`src/rtl/arith_pkg.sv`:
```
// Shared definitions for the nibble-serial arithmetic blocks.
// Latency: n/a (types, constants and a helper function only).
// Backpressure: n/a.
//
// Contents:
//   state_t   - control FSM states of the serial subtractor
//   NIBBLE_W  - width of the lookahead slice reused every cycle
//   idx_width - width of a counter that indexes a given number of nibbles
package arith_pkg;

    localparam int NIBBLE_W = 4;

    typedef enum logic [1:0] {
        IDLE = 2'd0,
        CALC = 2'd1,
        DONE = 2'd2
    } state_t;

    // A single-nibble datapath still needs a 1-bit index so the counter
    // declaration never collapses to zero width.
    function automatic int idx_width(input int nibbles);
        if (nibbles <= 1) begin
            return 1;
        end
        return $clog2(nibbles);
    endfunction

endpackage

```
`src/rtl/cla_slice_4bit.sv`:
```
// 4-bit carry-lookahead adder slice: s = x + y + cin.
// Latency: purely combinational.
// Backpressure: none (no state, no handshake).
//
// Ports:
//   x, y  - 4-bit addends
//   cin   - carry in
//   s     - 4-bit sum
//   cout  - carry out of bit 3
module cla_slice_4bit
    import arith_pkg::*;
(
    input  logic [NIBBLE_W-1:0] x,
    input  logic [NIBBLE_W-1:0] y,
    input  logic                cin,
    output logic [NIBBLE_W-1:0] s,
    output logic                cout
);

    logic [NIBBLE_W-1:0] g;
    logic [NIBBLE_W-1:0] p;
    logic                c1;
    logic                c2;
    logic                c3;
    logic                c4;

    assign g = x & y;
    assign p = x ^ y;

    // Every carry is a flat sum-of-products of g, p and cin so no carry
    // depends on the previous one.
    assign c1 = g[0]
              | (p[0] & cin);
    assign c2 = g[1]
              | (p[1] & g[0])
              | (p[1] & p[0] & cin);
    assign c3 = g[2]
              | (p[2] & g[1])
              | (p[2] & p[1] & g[0])
              | (p[2] & p[1] & p[0] & cin);
    assign c4 = g[3]
              | (p[3] & g[2])
              | (p[3] & p[2] & g[1])
              | (p[3] & p[2] & p[1] & g[0])
              | (p[3] & p[2] & p[1] & p[0] & cin);

    assign s    = p ^ {c3, c2, c1, cin};
    assign cout = c4;

endmodule

```
`src/rtl/cla_subtractor_serial.sv`:
```
// Nibble-serial WIDTH-bit subtractor: diff = a - b - bin, one CLA nibble per clock, LSB first.
// Latency: out_valid rises NIBBLES edges after the accept edge; one op per NIBBLES+2 cycles.
// Backpressure: result held in DONE until out_ready; in_ready only in IDLE (low during reset).
//
// Ports:
//   clk, rst             - rising-edge clock, synchronous active-high reset
//   in_valid, in_ready   - operand handshake; a, b, bin sampled on the accept edge only
//   a, b, bin            - minuend, subtrahend, borrow in
//   out_valid, out_ready - result handshake
//   diff, bout, zero     - a - b - bin mod 2^WIDTH, unsigned borrow out, diff == 0
//
// WIDTH must be a multiple of 4 and at least 4.
module cla_subtractor_serial
    import arith_pkg::*;
#(
    parameter int WIDTH = 16
)
(
    input  logic             clk,
    input  logic             rst,
    input  logic             in_valid,
    output logic             in_ready,
    input  logic [WIDTH-1:0] a,
    input  logic [WIDTH-1:0] b,
    input  logic             bin,
    output logic             out_valid,
    input  logic             out_ready,
    output logic [WIDTH-1:0] diff,
    output logic             bout,
    output logic             zero
);

    localparam int                NIBBLES  = WIDTH / NIBBLE_W;
    localparam int                IDX_W    = idx_width(NIBBLES);
    localparam logic [IDX_W-1:0]  LAST_IDX = IDX_W'(NIBBLES - 1);

    state_t              state;
    state_t              state_nxt;

    logic [IDX_W-1:0]    idx;
    logic                carry;
    logic [WIDTH-1:0]    a_q;
    logic [WIDTH-1:0]    b_q;
    logic [WIDTH-1:0]    diff_q;
    logic                bout_q;
    logic                zero_q;

    logic [NIBBLE_W-1:0] a_nib;
    logic [NIBBLE_W-1:0] b_nib;
    logic [NIBBLE_W-1:0] sum_nib;
    logic                slice_cout;
    logic [WIDTH-1:0]    diff_upd;
    logic                last_nib;

    // ------------------------------------------------------------------
    // Operand mux into the shared slice, and the result word with the
    // current nibble merged in. The merged word lets the zero flag see
    // the final nibble on the same edge it is written.
    // ------------------------------------------------------------------
    always_comb begin
        a_nib    = '0;
        b_nib    = '0;
        diff_upd = diff_q;
        for (int i = 0; i < NIBBLES; i++) begin
            if (idx == IDX_W'(i)) begin
                a_nib = a_q[i*NIBBLE_W +: NIBBLE_W];
                b_nib = b_q[i*NIBBLE_W +: NIBBLE_W];
                diff_upd[i*NIBBLE_W +: NIBBLE_W] = sum_nib;
            end
        end
    end

    // Subtraction as a + ~b + ~bin: the inverted borrow rides in as the
    // initial carry, and each slice carry-out is the inverted borrow into
    // the next nibble.
    cla_slice_4bit u_slice (
        .x    (a_nib),
        .y    (~b_nib),
        .cin  (carry),
        .s    (sum_nib),
        .cout (slice_cout)
    );

    assign last_nib = (idx == LAST_IDX);

    // ------------------------------------------------------------------
    // Control FSM
    // ------------------------------------------------------------------
    always_ff @(posedge clk) begin
        if (rst) begin
            state <= IDLE;
        end else begin
            state <= state_nxt;
        end
    end

    always_comb begin
        state_nxt = state;
        in_ready  = 1'b0;
        out_valid = 1'b0;
        unique case (state)
            IDLE: begin
                // Held low during reset so nothing is accepted on a reset edge.
                in_ready = ~rst;
                if (in_valid) begin
                    state_nxt = CALC;
                end
            end
            CALC: begin
                if (last_nib) begin
                    state_nxt = DONE;
                end
            end
            DONE: begin
                out_valid = 1'b1;
                if (out_ready) begin
                    state_nxt = IDLE;
                end
            end
            default: begin
                state_nxt = IDLE;
            end
        endcase
    end

    // ------------------------------------------------------------------
    // Datapath registers
    // ------------------------------------------------------------------
    always_ff @(posedge clk) begin
        if (rst) begin
            idx    <= '0;
            carry  <= 1'b0;
            a_q    <= '0;
            b_q    <= '0;
            diff_q <= '0;
            bout_q <= 1'b0;
            zero_q <= 1'b0;
        end else begin
            unique case (state)
                IDLE: begin
                    if (in_valid) begin
                        a_q    <= a;
                        b_q    <= b;
                        carry  <= ~bin;
                        idx    <= '0;
                        diff_q <= '0;
                    end
                end
                CALC: begin
                    diff_q <= diff_upd;
                    carry  <= slice_cout;
                    if (last_nib) begin
                        idx    <= '0;
                        bout_q <= ~slice_cout;
                        zero_q <= (diff_upd == '0);
                    end else begin
                        idx <= idx + IDX_W'(1);
                    end
                end
                default: begin
                    // DONE: result registers hold until the consumer takes them.
                end
            endcase
        end
    end

    assign diff = diff_q;
    assign bout = bout_q;
    assign zero = zero_q;

endmodule
```
`config.mk`:
```
export PLATFORM = asap7
export DESIGN_NAME = cla_subtractor_serial
export DESIGN_NICKNAME = d
export VERILOG_FILES = /design/src/rtl/arith_pkg.sv /design/src/rtl/cla_slice_4bit.sv /design/src/rtl/cla_subtractor_serial.sv
export SDC_FILE = /design/constraint.sdc
export NUM_CORES = 1
export LEC_CHECK = 0
export ABC_AREA = 1
export BUFFER_PORTS_ARGS = -buffer_cell BUFx3_ASAP7_75t_R
export CAP_MARGIN = 20
export CORE_UTILIZATION = 40
export CORNER = TC
export CTS_CLUSTER_SIZE = 28
export DETAILED_ROUTE_END_ITERATION = 7
export GPL_TIMING_DRIVEN = 0
export HOLD_SLACK_MARGIN = 3.0
export PLACE_DENSITY_LB_ADDON = 0.3
export SYNTH_ARGS = -nofsm -noshare
export SYNTH_HDL_FRONTEND = slang
export SYNTH_HIERARCHICAL = 1
export SYNTH_MINIMUM_KEEP_SIZE = 0
export SYNTH_SLANG_ARGS = --single-unit
```
`constraint.sdc`:
```
# times in ps, capacitances in fF
create_clock -name clk -period 440 [get_ports clk]
set_input_delay 0 -clock clk [delete_from_list [all_inputs] [get_ports clk]]
set_output_delay 0 -clock clk [all_outputs]
set_load 1 [all_outputs]
```
; ---- Word level (Yosys, flattened, before mapping)
; Index checks and enable logic that the tools add are counted.
[classes]
n_eq_ne = 8
n_addsub = 1
bitwise = 33
reduce_logical = 8
n_mux = 25
[op_table]
columns = cell, count
row1 = 2-to-1 mux 4 bit, 12
row2 = case mux 16 bit (2 select lines), 1
row3 = bitwise AND 1 bit, 16
row4 = logical NOT 16 bit, 1
row5 = 2-to-1 mux 16 bit, 1
row6 = 2-to-1 mux 2 bit, 5
row7 = OR 1 bit, 10
row8 = bitwise XOR 4 bit, 2
row9 = == test 2 bit (second input constant), 3
row10 = inequality test 2 bit (second input constant), 3
row11 = case mux 2 bit (3 select lines), 1
row12 = AND reduction 2 bit, 3
row13 = bitwise AND 4 bit, 1
row14 = == test 2 x 1 -> 1 bit (second input constant), 2
row15 = logical NOT 2 bit, 2
row16 = inverter 4 bit, 1
row17 = case mux 2 bit (2 select lines), 1
row18 = 2-to-1 mux 1 bit, 3
row19 = inverter 1 bit, 3
row20 = AND reduction 3 bit, 1
row21 = adder 2 x 1 -> 2 bit (second input constant), 1
row22 = case mux 1 bit (2 select lines), 1
row23 = nonzero test 2 bit, 1
[word_totals]
out_inout_bits = 20
inputBits = 37
elab_cells = 83
ff_bits = 55

; ---- Longest topological paths before layout
; Gate-level depths: netlist of run 1.
[depth]
depth_word = 14
ltp_mapped = 20
ltp_nobuf = 17

; ---- Cells and area by module
; The synthesis of run 1 kept the hierarchy.
[by_module_without_submodules]
columns = module, instances, cells_per_inst, area_each_um2, seq_area_each_um2
row1 = cla_subtractor_serial, 1, 339, 42.136, 16.038
row2 = cla_slice_4bit, 1, 19, 2.070, 0.000

; ---- Least setup slack after synthesis of run 1
; OpenSTA, ideal clock, no wires.
[synth_timing]
path_kind = register to register
startpoint = register idx[1]
endpoint = register zero_q, in the netlist zero
stages_incl_launch_ff = 13
arrival_time_ps = 451.6
path_slack_ps = -32.2
path_buffers = 1
setup_ps = 20.6
path_cell_list = DFFHQNx1 -> BUFx12f -> INVx2 -> NOR2x1 -> AO22x1 -> OA22x2 -> FAx1 -> FAx1 -> OAI21x1 -> NAND2x1 -> NOR2x1 -> NAND2x1 -> OAI21x1
[synth_between]
elab_cells_between_ends = 37
classes_between = eq/ne (3) / mux (12) / bitwise (19) / reduce/logical (3)
[synth_lines]
columns = item, line_no
row1 = "start, declared", cla_subtractor_serial.sv:40  ; logic [IDX_W-1:0] idx;
row2 = "start signal, assigned", cla_subtractor_serial.sv:157  ; idx <= idx + IDX_W'(1);
row3 = logical NOT 2 bit, cla_subtractor_serial.sv:65  ; if (idx == IDX_W'(i)) begin
row4 = 2-to-1 mux 4 bit (3 in a row), cla_subtractor_serial.sv:65
row5 = 2-to-1 mux 4 bit *, cla_subtractor_serial.sv:65
row6 = named net a_nib[0], cla_subtractor_serial.sv:48  ; logic [NIBBLE_W-1:0] a_nib;
row7 = bitwise XOR 4 bit, cla_slice_4bit.sv:28  ; assign p = x ^ y;
row8 = bitwise AND 1 bit, cla_slice_4bit.sv:33  ; | (p[0] & cin);
row9 = OR 1 bit *, cla_slice_4bit.sv:33
row10 = bitwise XOR 4 bit *, cla_slice_4bit.sv:47  ; assign s = p ^ {c3, c2, c1, cin};
row11 = named net sum_nib[1], cla_subtractor_serial.sv:50  ; logic [NIBBLE_W-1:0] sum_nib;
row12 = 2-to-1 mux 4 bit, cla_subtractor_serial.sv:65
row13 = logical NOT 16 bit *, cla_subtractor_serial.sv:155  ; zero_q <= (diff_upd == '0);
row14 = "end signal, assigned", cla_subtractor_serial.sv:155
row15 = "end, declared", cla_subtractor_serial.sv:46  ; logic zero_q;
; The timed path passes the listed nets; every way through them passes the cells marked *.
; A chain may end at the register's enable or synchronous reset.

; ---- Worst setup path after layout of run 1
[layout_timing]
startpoint = register idx[0]
endpoint = register zero_q, in the netlist zero
[layout_between]
elab_chain_cells = 14
elab_cells_between_ends = 37
classes_between = eq/ne (3) / mux (12) / bitwise (19) / reduce/logical (3)
[layout_lines]
columns = item, line_no
row1 = logical NOT 2 bit, cla_subtractor_serial.sv:65
row2 = 2-to-1 mux 4 bit (4 in a row), cla_subtractor_serial.sv:65
row3 = inverter 4 bit, cla_subtractor_serial.sv:78  ; .y (~b_nib),
row4 = bitwise XOR 4 bit / bitwise AND 4 bit (equally long branches), "cla_slice_4bit.sv:28, cla_slice_4bit.sv:27"
row5 = bitwise AND 1 bit (on tied branches), "cla_slice_4bit.sv:38, cla_slice_4bit.sv:39, cla_slice_4bit.sv:40"
row6 = "OR 1 bit, or another cell as far along", cla_slice_4bit.sv:38  ; | (p[2] & g[1])
row7 = OR 1 bit / bitwise AND 1 bit (equally long branches), "cla_slice_4bit.sv:39, cla_slice_4bit.sv:40"
row8 = OR 1 bit, cla_slice_4bit.sv:40  ; | (p[2] & p[1] & p[0] & cin);
row9 = bitwise XOR 4 bit *, cla_slice_4bit.sv:47
row10 = named net sum_nib[3], cla_subtractor_serial.sv:50
row11 = 2-to-1 mux 4 bit, cla_subtractor_serial.sv:65
row12 = logical NOT 16 bit *, cla_subtractor_serial.sv:155
; Marks and branches as above.

==> results.yml, run 1 <==
place:
  gp_congestion: 0.555
  hpwl_um: 689
  placed_area_um2: 51.5
  io_buffers: 56
  place_ws_ps: -66.6
  place_inst: 490
critical_path:
  start_kind: "flip-flop"
  cp_cell_sequence: "BUFx6f > INVx6 > BUFx12f > OA21x2 > AO21x1 > AO22x2 > FAx1 > BUFx3 > AOI21x1 > OAI21x1 > XOR2x2 > BUFx3 > OAI21x1 > NAND2x1 > NOR2x1 > NAND2x1 > OAI21x1"
  arrival_ps: 472
  cp-end-kind: "flip-flop"
  slowest_delay_ps: 63
  worstPathMaxFanout: 6
  cp_slowest_cell: "DFFHQNx1"
  critPathBufInv: 5
  r2r_setup_slack_ps: 18
  critical-path-top-delay-family: "compound AO/OA/AOI/OAI gates"
  critical_path_class: "reg2reg"
  crit_required_ps: 490
  crit_path_frequent_cell: "OAI21x1"
layout:
  fin_cells: 645
  diodes: 0
  finalInstanceArea_um2: 63.6
  fin_nets: 608
  syn2layout_area_growth_pct: 43.8
  layout-drive-gt1-share_pct: 58.2
  final_core_util_pct: 59.1
synth:
  syn_inst: 358
  synth_area_leaders: "DFFHQNx1 (36%), OA21x2 (10%), NAND2x1 (7.7%)"
  synth_area_um2: 44.2
  synth_ff_type: "DFFHQNx1"
  async_flop_share_pct: 0
  avgSynthCellArea_um2: 0.123
  yosys_warnings: 33
  netlist.area_leader.share_pct: 36.3
  synth.most_common_cell: "DFFHQNx1"
  synth.distinct_cells: 29
  synth_common_cells: "DFFHQNx1 (55), OA21x2 (45), INVx1 (44), NAND2x1 (39), NOR2x1 (26)"
  synth_nets: 397
  yosys_register_bits: 55
  seq_area_frac_synth_pct: 36.3
  post-synth-top-area-cell: "DFFHQNx1"
pwr:
  vdd_drop_max_uv: 3250
  p_leak_nw: 62.7
  p_total_mw: 0.395
  power.density_mw_per_mm2: 6210
sta:
  period_share_pct: 96.0
  fmax_mhz: 2370
  fin_crit_ps: 422
  final_max_slew_viol_count: 0
  hold_violations: 0
  setup_slack_ps: 17.6
  rsz0062_at_grt: "false"
  slew-limit-headroom_pct: 81.0
  setup_violations: 0
  worstMarginPinSlew_ps: 60.7
  hold_slack_ps: 7.58
  tns_ps: 0
  finalClockSkew_ps: 8.02
global_routing:
  grt_pass1_wl_um: 1590
  grt_pass1_vias: 3530
  overflow: 0
  grt_max_degree: 18
  grt.total_usage_pct: 8.07
floorplanning:
  start_util_pct: 41.1
  die-area_um2: 157
  ios: 57
  core_area_um2: 107
  chipWidth_um: 12.5
  die_y_um: 12.5
  placementRows: 38
detailed_routing:
  wire_per_inst_um: 1.63
  wl_m2_um: 410
  ant_nets: 0
  via_per_inst: 5.92
  wl_um: 1050
  drt_iter0_drc: 43
  via_count: 3816
  wl_m4_um: 68
  drcViolationCount: 0
  firstDrtPassIters: 4
  wl_m3_um: 543
clock_network:
  htree_levels: 2
  clk_pin_slew_worst_paths_ps: 55
  clockBufferDepth: 2
  cts_root_buf: "BUFx2"
  insertion_delay_ps: 64
  clkSinkCount: 55
  cts_tree: "built"
  cts_buffers: 5
min_path:
  hp-class: "in2reg"
status:
  outcome: "completed"
flow_run:
  drv_cap: 0
worst min-delay path, delay by kind of cell:
family                 cells  cell delay, ps
buffers and inverters      4              65
AO/OA/AOI/OAI              1              29
area by class of cell:
class | count | area [um2]
clock inverters | 2 | 0.219
flip-flops and latches | 55 | 16.0
multi-input cells | 230 | 23.7
repair buffers | 205 | 16.1
well taps | 76 | 2.22
inverters | 53 | 2.61
clock buffers | 5 | 0.365
fillers | 594 | 43.9
plain buffers | 19 | 2.29
flip-flops by register name (all words and copies together) (netlist names):
signal and flops:
state 2, zero 1, b_q 16, a_q 16, carry 1, diff 16
bout 1, idx 2
layer usage:
layer  share of wire, %  vias to the layer above  GRT usage (%)
M1                    -                     1583              -
M2                   39                     2054           17.5
M3                   52                      148           17.2
M4                  6.5                       31           2.63
M5                  2.7                        0           1.78
M6                    0                        0              0
M7                    0                        -              0
layout by cell type, fill, tap and decap left out, drive strengths merged:
| cell | instances |
|---|---|
| NAND2 | 39 |
| OR2 | 1 |
| AND2 | 18 |
| XOR2 | 1 |
| OA21 | 45 |
| AND3 | 3 |
| AOI22 | 1 |
| AOI211 | 1 |
| INV | 55 |
| OA211 | 16 |
| NOR3 | 1 |
| OAI21 | 24 |
| XNOR2 | 2 |
| AOI21 | 11 |
| OA22 | 3 |
| NOR2 | 29 |
| OR3 | 1 |
| DFFHQN | 55 |
| BUF | 229 |
| FA | 2 |
| AO22 | 7 |
| AO21 | 25 |
logic make-up (layout without fill, tap and decap cells):
| logic type | Yosys count | count (layout) | share of synthesized area [%] |
|---|---|---|---|
| AOI/OAI and AO/OA | 133 | 133 | 32.6 |
| and+or+nand+nor | 92 | 92 | 18.8 |
| buffers and inverters | 73 | 284 | 10.3 |
| DFF | 55 | 55 | 36.3 |
| xor gates and xnor gates | 3 | 3 | 1.12 |
| adders and majority gates | 2 | 2 | 0.923 |
worst paths after layout:
kind / startpoint / endpoint / cells after the start
worst max register to register: idx[0]$_SDFFE_PP0P_ / zero$_SDFFE_PP0P_ / 17
worst min-delay path: b[15] / b_q[15]$_SDFFE_PP0P_ / 5
worst min register to register: zero$_SDFFE_PP0P_ / zero$_SDFFE_PP0P_ / 3
worst max-delay path: idx[0]$_SDFFE_PP0P_ / zero$_SDFFE_PP0P_ / 17
what timing repair did:
item / 4_1_cts / 5_1_grt
setup buffers: 5 / 18
endpoints found under the hold margin: 39 / 21
endpoints found under the setup margin: 8 / 2
hold buffers: 102 / 24
cloned: 0 / 1
resized for setup: 2 / 7
pin swaps: 3 / 11
power breakdown:
part           internal, mW  leakage (nW)  total, mW  switching [mW]
Clock                0.0151         0.622     0.0664          0.0513
Combinational        0.0841          49.7      0.163          0.0785
Sequential            0.160          12.3      0.166         0.00545
No activity file was read; power rests on OpenSTA's default activity.
==> run 2, diff against run 1 <==
--- a/config.mk
+++ b/config.mk
@@ -5,11 +5,11 @@
 export SDC_FILE = /design/constraint.sdc
 export NUM_CORES = 1
 export LEC_CHECK = 0
-export ABC_AREA = 1
 export BUFFER_PORTS_ARGS = -buffer_cell BUFx3_ASAP7_75t_R
 export CAP_MARGIN = 20
 export CORE_UTILIZATION = 40
 export CORNER = TC
+export CTS_BUF_LIST = BUFx4_ASAP7_75t_R BUFx8_ASAP7_75t_R BUFx16f_ASAP7_75t_R
 export CTS_CLUSTER_SIZE = 28
 export DETAILED_ROUTE_END_ITERATION = 7
 export GPL_TIMING_DRIVEN = 0
==> run 2 against run 1 <==
  * The flow now finishes with violations (negative setup slack)
  * Clock power rose by 33%
  * Power rose by 3.4%
  * Critical path depth fell by 1
  * Sequential share of layout area rose by 2.3 points
  * Setup slack got worse by 36 ps
  * Sequential power barely moved
  * Largest cell class unchanged
  * Highest routed layer unchanged
==> results.yml, run 2 <==
floorplanning:
  ios: 57
  placementRows: 37
  core_area_um2: 101
  die-area_um2: 148
  chipWidth_um: 12.2
  start_util_pct: 40.9
  die_y_um: 12.2
detailed_routing:
  wl_m3_um: 464
  via_count: 3500
  drcViolationCount: 0
  via_per_inst: 6.04
  wl_um: 903
  drt_iter0_drc: 84
  wire_per_inst_um: 1.56
  wl_m2_um: 346
  firstDrtPassIters: 4
  wl_m4_um: 67
  ant_nets: 0
  highest_layer: "M5"
clock_network:
  cts_root_buf: "BUFx4"
  htree_levels: 2
  insertion_delay_ps: 59
  cts_tree: "built"
  clk_pin_slew_worst_paths_ps: 31
  clkSinkCount: 55
  cts_buffers: 5
  clockBufferDepth: 2
synth:
  seq_area_frac_synth_pct: 38.7
  syn_inst: 328
  synth_area_um2: 41.5
  avgSynthCellArea_um2: 0.126
  post-synth-top-area-cell: "DFFHQNx1"
  synth_ff_type: "DFFHQNx1"
  synth.distinct_cells: 32
  yosys_register_bits: 55
  async_flop_share_pct: 0
  synth_nets: 367
  synth_area_leaders: "DFFHQNx1 (39%), OA211x2 (11%), NAND2x1 (8.9%)"
  yosys_warnings: 33
  synth_common_cells: "DFFHQNx1 (55), NAND2x1 (42), OA211x2 (40), INVx1 (39), AND2x2 (26)"
  synth.most_common_cell: "DFFHQNx1"
  netlist.area_leader.share_pct: 38.7
flow_run:
  drv_cap: 0
sta:
  fin_crit_ps: 459
  worstMarginPinSlew_ps: 80.0
  final_max_slew_viol_count: 0
  finalClockSkew_ps: 4.29
  setup_slack_ps: -18.8
  rsz0062_at_grt: "true"
  period_share_pct: 104
  fmax_mhz: 2180
  hold_violations: 0
  setup_violations: 1
  slew-limit-headroom_pct: 75.0
min_path:
  hp-class: "in2reg"
layout:
  layout_common_cells: "BUFx2 (120), BUFx3 (64), DFFHQNx1 (55), NAND2x1 (42), OA211x2 (40)"
  diodes: 0
  layout_commonest_cell: "BUFx2"
  finalInstanceArea_um2: 58.3
  final_core_util_pct: 57.5
  fin_nets: 543
  layout-drive-gt1-share_pct: 59.4
  syn2layout_area_growth_pct: 40.6
pwr:
  power.density_mw_per_mm2: 7000
  vdd_drop_max_uv: 2360
  p_leak_nw: 55.2
critical_path:
  arrival_ps: 511
  crit_required_ps: 492
  worstPathMaxFanout: 10
  critical_path_class: "reg2reg"
  start_kind: "flip-flop"
  cp-end-kind: "flip-flop"
status:
  outcome: "finished with violations"
  violations: "negative setup slack"
place:
  gp_congestion: 0.546
  placed_area_um2: 48.7
  hpwl_um: 647
  io_buffers: 55
global_routing:
  grt_max_degree: 17
  grt_pass1_wl_um: 1530
  grt.total_usage_pct: 7.73
  grt_pass1_vias: 3561
  overflow: 0
run 2: cell count changes after synthesis, moves of 8 or more:
cell / delta
AOI21x1: -10
NOR2x1: -20
OAI21x1: -20
AO21x1: -8
OA21x2: -30
OAI22x1: +13
OA211x2: +24
AND2x2: +8
run 2: cell type report:
class                   instances  area, um2
inverters                      40       1.79
fillers                       547       43.1
plain buffers                  22       2.11
flip-flops and latches         55       16.0
repair buffers                169       13.3
multi-input cells             211       21.9
clock inverters                 1     0.0583
clock buffers                   7      0.933
well taps                      74       2.16
run 2: routing by layer:
metal	up-vias	global-route usage, %
M1	1459	-
M2	1860	16.1
M3	146	16.9
M4	35	2.57
M5	0	1.82
M6	0	0
M7	-	0
run 2: kinds of logic (layout without fill, tap and decap cells):
group	Yosys count	after routing	synth area share, %
compound gates	95	95	26.1
xor+xnor	5	5	1.97
fa+ha+maj	5	5	1.93
buf+inv	62	239	8.61
flops	55	55	38.7
simple gates	106	106	22.7
run 2: through the flow:
| step | setup slack [ps] | setup TNS, ps | cells | power [mW] | hold slack, ps |
|---|---|---|---|---|---|
| 2_1_floorplan | -20.0 | -20.0 | 328 | 0.271 | 12.8 |
| 3_3_place_gp | -58.2 | -66.4 | 457 | 0.292 | 28.3 |
| 3_5_place_dp | -53.6 | -59.3 | 457 | 0.292 | 28.2 |
| 4_1_cts | -17.7 | -17.7 | 572 | 0.404 | -31.7 |
| 5_1_grt | -30.8 | -30.8 | 579 | 0.421 | 14.2 |
| 6_report | -18.8 | -18.8 | 579 | 0.408 | 11.3 |
run 2: worst paths after layout:
path                                             from               endpoint  slack, ps  cells past startpoint
worst max-delay path              idx[0]$_SDFFE_PP0P_      zero$_SDFFE_PP0P_        -19                     16
worst min-delay path                         in_valid   diff[5]$_SDFFE_PP0P_         11                      5
worst max register to register    idx[0]$_SDFFE_PP0P_      zero$_SDFFE_PP0P_        -19                     16
worst min register to register  diff[15]$_SDFFE_PP0P_  diff[15]$_SDFFE_PP0P_         70                      2
run 2: worst max-delay path, stage by stage (launching register included):
cell	delay, ps
DFFHQNx1	68
BUFx6f	27
BUFx12f	19
AND2x4	18
AO21x1	21
OR2x2	22
OA21x2	19
FAx1	33
INVx1	16
MAJx2	28
MAJx2	30
XNOR2x1	26
INVx2	14
AND4x1	30
OR3x1	16
AND5x1	38
AO21x2	22
run 2: timing repair:
action,CTS,global route
endpoints found under the hold margin,38,2
hold buffers,101,6
pin swaps,3,2
setup buffers,6,1
setup endpoints to repair,2,1
resized for setup,4,1
run 2: power breakdown:
| part | leakage (nW) | internal (mW) | switching, mW |
|---|---|---|---|
| combinational | 41.6 | 0.0841 | 0.0673 |
| clock | 1.28 | 0.0407 | 0.0477 |
| sequential | 12.3 | 0.160 | 0.00804 |
